===== config.mk =====
export PLATFORM = asap7
export DESIGN_NAME = alu_result_sel_pipe_flat
export DESIGN_NICKNAME = d
export VERILOG_FILES = /design/src/rtl/alu_result_sel_pipe_if.sv /design/src/rtl/alu_result_sel_pipe.sv /design/src/flat_wrapper.sv
export SDC_FILE = /design/constraint.sdc
export NUM_CORES = 1
export LEC_CHECK = 0
export BUFFER_PORTS_ARGS = -buffer_cell BUFx2_ASAP7_75t_R
export CAP_MARGIN = 20
export CORE_ASPECT_RATIO = 1.5
export CORE_MARGIN = 1.5
export CORE_UTILIZATION = 37
export CORNER = BC
export CTS_CLUSTER_DIAMETER = 30
export DETAILED_ROUTE_END_ITERATION = 10
export PLACE_DENSITY = 0.66
export SYNTH_ARGS = -nofsm -noshare
export SYNTH_HDL_FRONTEND = slang
export SYNTH_SLANG_ARGS = --single-unit

===== constraint.sdc =====
# times in ps, capacitances in fF
create_clock -name clk -period 210 [get_ports clk]
set_clock_uncertainty 10 [all_clocks]
set_input_delay 10.5 -clock clk [delete_from_list [all_inputs] [get_ports clk]]
set_output_delay 10.5 -clock clk [all_outputs]
set_load 0.5 [all_outputs]

===== src/rtl/alu_result_sel_pipe_if.sv =====
// alu_result_sel_pipe_if: producer / writeback facing bus of alu_result_sel_pipe.
// master = the side that drives results and consumes the output (producer +
// writeback), slave = the selector pipe itself. The out_zero / out_neg wires
// exist only when ALU_SEL_FLAGS_EN is defined.
interface alu_result_sel_pipe_if #(
    parameter int WIDTH     = 24,
    parameter int NUM_IN    = 8,
    parameter int SEL_W     = 3,
    parameter int ERR_CNT_W = 8
);
    logic [NUM_IN*WIDTH-1:0] in_bus;
    logic [SEL_W-1:0]        sel;
    logic                    in_valid;
    logic                    in_ready;
    logic [WIDTH-1:0]        out_data;
    logic                    out_valid;
    logic                    out_ready;
    logic                    out_err;
    logic [ERR_CNT_W-1:0]    err_cnt;
`ifdef ALU_SEL_FLAGS_EN
    logic                    out_zero;
    logic                    out_neg;
`endif

    modport master (
        output in_bus, sel, in_valid, out_ready,
        input  in_ready, out_data, out_valid, out_err, err_cnt
`ifdef ALU_SEL_FLAGS_EN
        , input out_zero, out_neg
`endif
    );

    modport slave (
        input  in_bus, sel, in_valid, out_ready,
        output in_ready, out_data, out_valid, out_err, err_cnt
`ifdef ALU_SEL_FLAGS_EN
        , output out_zero, out_neg
`endif
    );
endinterface


===== src/rtl/alu_result_sel_pipe.sv =====
// alu_result_sel_pipe: registered NUM_IN:1 ALU result selector with a 2-entry
// skid buffer (output register + skid register) on a valid/ready handshake.
// Illegal selects return DEFAULT_VAL, flag out_err and bump a saturating counter.
// Optional feature macro: ALU_SEL_FLAGS_EN adds out_zero / out_neg, computed at
// capture and carried with their beat through the skid.
module alu_result_sel_pipe #(
    parameter int               WIDTH       = 24,
    parameter int               NUM_IN      = 8,
    parameter int               SEL_W       = 3,
    parameter logic [WIDTH-1:0] DEFAULT_VAL = '0,
    parameter int               ERR_CNT_W   = 8
) (
    input logic                  clk,
    input logic                  rst_n,
    alu_result_sel_pipe_if.slave bus
);

    // One stored beat: data plus everything that must travel with it.
    typedef struct packed {
        logic [WIDTH-1:0] data;
        logic             err;
`ifdef ALU_SEL_FLAGS_EN
        logic             zero;
        logic             neg;
`endif
    } beat_t;

    // Encoding is {out_valid, skid_full}.
    typedef enum logic [1:0] {
        S_EMPTY = 2'b00,
        S_ONE   = 2'b10,
        S_FULL  = 2'b11
    } state_t;

    state_t               state_q, state_d;
    beat_t                out_q, out_d;
    beat_t                skid_q, skid_d;
    beat_t                cap_beat;
    logic                 in_ready_q;
    logic [ERR_CNT_W-1:0] err_cnt_q, err_cnt_d;
    logic                 accept, consume;

    assign accept  = bus.in_valid & in_ready_q;
    assign consume = (state_q != S_EMPTY) & bus.out_ready;

    // Build the beat for the current select, including its flags.
    always_comb begin
        // NOTE: every comb output gets a default first so no latch is inferred.
        cap_beat      = '0;
        cap_beat.data = DEFAULT_VAL;
        cap_beat.err  = 1'b1;
        for (int k = 0; k < NUM_IN; k++) begin
            if (bus.sel == SEL_W'(k)) begin
                cap_beat.data = bus.in_bus[k*WIDTH +: WIDTH];
                cap_beat.err  = 1'b0;
            end
        end
`ifdef ALU_SEL_FLAGS_EN
        cap_beat.zero = (cap_beat.data == '0);
        cap_beat.neg  = cap_beat.data[WIDTH-1];
`endif
    end

    // Storage state register plus registered in_ready.
    always_ff @(posedge clk or negedge rst_n) begin
        if (!rst_n) begin
            state_q    <= S_EMPTY;
            in_ready_q <= 1'b1;
        end else begin
            // NOTE: sequential state uses non-blocking assignment only.
            state_q    <= state_d;
            in_ready_q <= (state_d != S_FULL);
        end
    end

    // Next storage state from accept / consume.
    always_comb begin
        state_d = state_q;
        unique case (state_q)
            S_EMPTY: if (accept) state_d = S_ONE;
            S_ONE: begin
                if (accept && !consume)      state_d = S_FULL;
                else if (consume && !accept) state_d = S_EMPTY;
            end
            S_FULL:  if (consume) state_d = S_ONE;
            default: state_d = S_EMPTY;
        endcase
    end

    // Datapath moves: new beat to output, new beat to skid, or skid to output.
    always_comb begin
        out_d     = out_q;
        skid_d    = skid_q;
        err_cnt_d = err_cnt_q;
        if (state_q == S_FULL && consume) begin
            out_d = skid_q;
        end else if (accept && (state_q == S_EMPTY || consume)) begin
            out_d = cap_beat;
        end else if (accept) begin
            skid_d = cap_beat;
        end
        if (accept && cap_beat.err && (err_cnt_q != '1)) begin
            err_cnt_d = err_cnt_q + ERR_CNT_W'(1);
        end
    end

    // Data registers and error counter.
    always_ff @(posedge clk or negedge rst_n) begin
        if (!rst_n) begin
            // NOTE: the skid register is reset too, so no stale beat can ever surface.
            out_q     <= '0;
            skid_q    <= '0;
            err_cnt_q <= '0;
        end else begin
            out_q     <= out_d;
            skid_q    <= skid_d;
            err_cnt_q <= err_cnt_d;
        end
    end

    assign bus.in_ready  = in_ready_q;
    assign bus.out_valid = (state_q != S_EMPTY);
    assign bus.out_data  = out_q.data;
    assign bus.out_err   = out_q.err;
    assign bus.err_cnt   = err_cnt_q;
`ifdef ALU_SEL_FLAGS_EN
    assign bus.out_zero  = out_q.zero;
    assign bus.out_neg   = out_q.neg;
`endif

endmodule

===== src/flat_wrapper.sv =====
// flat-port wrapper written by rule: the top's interface ports become plain ports
module alu_result_sel_pipe_flat 
#(
    parameter int               WIDTH       = 24,
    parameter int               NUM_IN      = 8,
    parameter int               SEL_W       = 3,
    parameter logic [WIDTH-1:0] DEFAULT_VAL = '0,
    parameter int               ERR_CNT_W   = 8
)
  (clk, rst_n, bus_in_bus, bus_sel, bus_in_valid, bus_out_ready, bus_in_ready, bus_out_data, bus_out_valid, bus_out_err, bus_err_cnt);
  alu_result_sel_pipe_if #(.WIDTH(WIDTH), .NUM_IN(NUM_IN), .SEL_W(SEL_W), .ERR_CNT_W(ERR_CNT_W)) bus_i ();
  input logic clk;
  input logic rst_n;
  input wire logic [$bits(bus_i.in_bus)-1:0] bus_in_bus;
  input wire logic [$bits(bus_i.sel)-1:0] bus_sel;
  input wire logic [$bits(bus_i.in_valid)-1:0] bus_in_valid;
  input wire logic [$bits(bus_i.out_ready)-1:0] bus_out_ready;
  output wire logic [$bits(bus_i.in_ready)-1:0] bus_in_ready;
  output wire logic [$bits(bus_i.out_data)-1:0] bus_out_data;
  output wire logic [$bits(bus_i.out_valid)-1:0] bus_out_valid;
  output wire logic [$bits(bus_i.out_err)-1:0] bus_out_err;
  output wire logic [$bits(bus_i.err_cnt)-1:0] bus_err_cnt;
  assign bus_i.in_bus = bus_in_bus;
  assign bus_i.sel = bus_sel;
  assign bus_i.in_valid = bus_in_valid;
  assign bus_i.out_ready = bus_out_ready;
  assign bus_in_ready = bus_i.in_ready;
  assign bus_out_data = bus_i.out_data;
  assign bus_out_valid = bus_i.out_valid;
  assign bus_out_err = bus_i.out_err;
  assign bus_err_cnt = bus_i.err_cnt;
  alu_result_sel_pipe #(.WIDTH(WIDTH), .NUM_IN(NUM_IN), .SEL_W(SEL_W), .DEFAULT_VAL(DEFAULT_VAL), .ERR_CNT_W(ERR_CNT_W)) u_core (.clk(clk), .rst_n(rst_n), .bus(bus_i));
endmodule

==> flow_metrics.py <==
metrics = {
    "outcome": {
        "status": "completed",
    },
    "synth": {
        "syn_inst": 510,
        "seq_area_frac_synth": 0.313,
        "avgSynthCellArea_sq_um": 0.124,
        "synth_warnings": 1,
        "synth.cell_area_sq_um": 63.1,
        "synth.distinct_cells": 23,
        "ys_ff_latch": 52,
    },
    "floorplanning": {
        "boundaryPins": 234,
        "start_util": 0.379,
        "core_sq_um": 167,
        "die_h_um": 19.0,
        "rows": 58,
        "die-area_sq_um": 259,
        "dieWidth_um": 13.7,
    },
    "routing": {
        "wl_per_cell_um": 2.03,
        "initialDrtViolationCount": 73,
        "dr_total_vias": 5657,
        "drc": 0,
        "wl_um": 1840,
        "ant_nets": 0,
        "drt_first_pass_iters": 4,
        "routed_via_density": 6.24,
    },
    "grt": {
        "grt_pass1_vias": 5822,
        "grt_max_degree": 56,
        "grt_pass1_wl_um": 2860,
        "grt_overflow": 0,
        "grt_use_total": 0.0852,
    },
    "layout": {
        "fin_util": 0.513,
        "layout_commonest_cell": "BUFx2",
        "antenna_cells": 0,
        "fin_nets": 990,
        "final_cell_mix": "BUFx2 (252), AND2x2 (123), AO21x1 (92), AO22x1 (70)",
        "area_growth_pct": 35.6,
        "drive_gt1_frac": 0.507,
    },
    "run": {
        "drv_cap": 0,
    },
    "place": {
        "portBuffers": 225,
        "gp_congestion": 0.567,
        "place_hpwl_um": 1550,
    },
    "clock_tree": {
        "cts_buffers": 5,
        "cts_resized": 0,
        "cts_root_buf": "BUFx4",
        "cts_tree": "built",
        "cts_setup_buffers": 0,
        "clk_latency_ps": 43,
        "numClockSinks": 52,
        "cts_max_path_buffers": 2,
        "cts-htree-levels": 2,
        "path_clk_slew_ps": 22,
    },
    "power_and_ir_drop": {
        "p_per_area_nw_per_um2": 17200,
        "swShare": 0.323,
        "power_frac_comb": 0.452,
        "vdd_drop_max_uv": 6760,
        "p_switching_w": 0.000475,
        "pwr-share-clk": 0.140,
        "power.internal_w": 0.000995,
        "p_leak_nw": 44.9,
        "seq_power_share": 0.408,
    },
    "timing": {
        "relSlewSlack": 0.665,
        "setup_viol": 0,
        "worst_pin_slew_ps": 107,
        "rsz0062_at_grt": "false",
        "period_share": 0.951,
        "fin_crit_ps": 200,
        "finalSetupTns_ps": 0,
        "drv_slew": 0,
        "max_freq_mhz": 5000,
        "hold_violations": 0,
    },
    "worst_setup_path": {
        "required_ps": 239,
        "crit_fanout": 26,
        "path_class": "reg -> reg",
        "crit_path_start_kind": "register",
        "worstPathArrival_ps": 228,
        "end_kind": "register",
        "r2r_slack_ps": 10,
    },
    "worst_hold_path": {
        "min_path_type": "in -> reg",
    },
}
==> worst paths after layout <==
kind | from | to | cells after the start
max | u_core.state_q[0]$_DFF_PN0_ | u_core.bus.out_data[7]$_DFFE_PN0P_ | 7
min | bus_in_bus[153] | u_core.bus.out_data[9]$_DFFE_PN0P_ | 5
max reg2reg | u_core.state_q[0]$_DFF_PN0_ | u_core.bus.out_data[7]$_DFFE_PN0P_ | 7
min reg2reg | u_core.skid_q[18]$_DFFE_PN0P_ | u_core.skid_q[18]$_DFFE_PN0P_ | 2
max in group asynchronous | rst_n | u_core.bus.in_ready$_DFF_PN1_ | 5
min in group asynchronous | rst_n | u_core.skid_q[5]$_DFFE_PN0P_ | 5
==> final cells by class <==
| type | count | area (sq um) |
|---|---|---|
| fillers | 948 | 81.1 |
| multi-input cells | 377 | 37.8 |
| flip-flops and latches | 52 | 19.7 |
| repair buffers | 263 | 19.7 |
| well taps | 116 | 3.38 |
| tie cells | 60 | 2.62 |
| inverters | 32 | 1.44 |
| clock buffers | 7 | 0.816 |
==> flip-flops by register name, indices dropped and copies added, names as in the netlist <==
name and count:
u_core.bus.in_ready 1, u_core.bus.out_err 1, u_core.state_q 2, u_core.skid_q 24, u_core.bus.out_data 24
==> repair_timing <==
item                       4_1_cts  5_1_grt
hold endpoints to repair        45        1
setup endpoints to repair        0        0
hold buffers                    25        1
==> synthesized netlist by cell type, drive strengths merged <==
library cell | instances | area, sq um
AND2 | 123 | 10.8
AND3 | 1 | 0.102
AND4 | 4 | 0.408
AO21 | 93 | 8.15
AO22 | 70 | 9.19
AO32 | 3 | 0.350
AOI21 | 50 | 5.83
BUF | 47 | 3.99
DFFASRHQN | 52 | 19.7
INV | 32 | 1.44
NAND2 | 3 | 0.262
NOR2 | 26 | 2.33
NOR3 | 1 | 0.160
OR2 | 2 | 0.175
OR4 | 1 | 0.102
TIEHI | 1 | 0.0437
TIELO | 1 | 0.0437
==> critical path: stages (launching register included) <==
cell and delay, ps:
DFFASRHQNx1 62, INVx2 10, AND3x2 31, AOI21x1 12, BUFx6f 20, NOR2x2 11
BUFx6f 21, AOI21x1 11
==> kinds of logic (layout without fill, tap and decap cells) <==
group                  count (synthesis)  after routing  share of synthesized area
flip-flops                            52             52                      0.313
AO/OA/AOI/OAI                        216            216                      0.373
other                                  2             60                    0.00139
AND/OR/NAND/NOR                      161            161                      0.227
buffers and inverters                 79            302                     0.0862
==> power groups by stage <==
| stage | combinational [W] | clock, W | sequential (W) |
|---|---|---|---|
| 2_1_floorplan | 0.000472 | 0 | 0.000593 |
| 6_report | 0.000664 | 0.000206 | 0.000599 |
| 3_3_place_gp | 0.000646 | 0 | 0.000611 |
| 5_1_grt | 0.000703 | 0.000218 | 0.000608 |
| 3_5_place_dp | 0.000656 | 0 | 0.000612 |
| 4_1_cts | 0.000671 | 0.000208 | 0.000601 |
==> metrics by stage <==
stage               total power [W]  std cells  worst slack [ps]  hold slack (ps)  area, sq um
CTS                         0.00148        906              11.3          0.00718         85.4
global route                0.00153        907              3.88            0.193         85.5
global placement            0.00126        874              18.7             8.89         82.8
floorplan                   0.00107        568              16.5            -25.3         65.6
finish                      0.00147        907              10.2           0.0508         85.5
detailed placement          0.00127        874              14.8             9.42         82.8
==> per-layer routing <==
layer	routed length (um)	vias to the layer above	track usage
M4	188	155	0.0405
M6	0	4	0
M1	-	2253	-
M5	227	4	0.0628
M3	832	363	0.162
M7	0	-	0
M2	590	2878	0.156
Note: power is estimated with default switching activity, not from simulation.
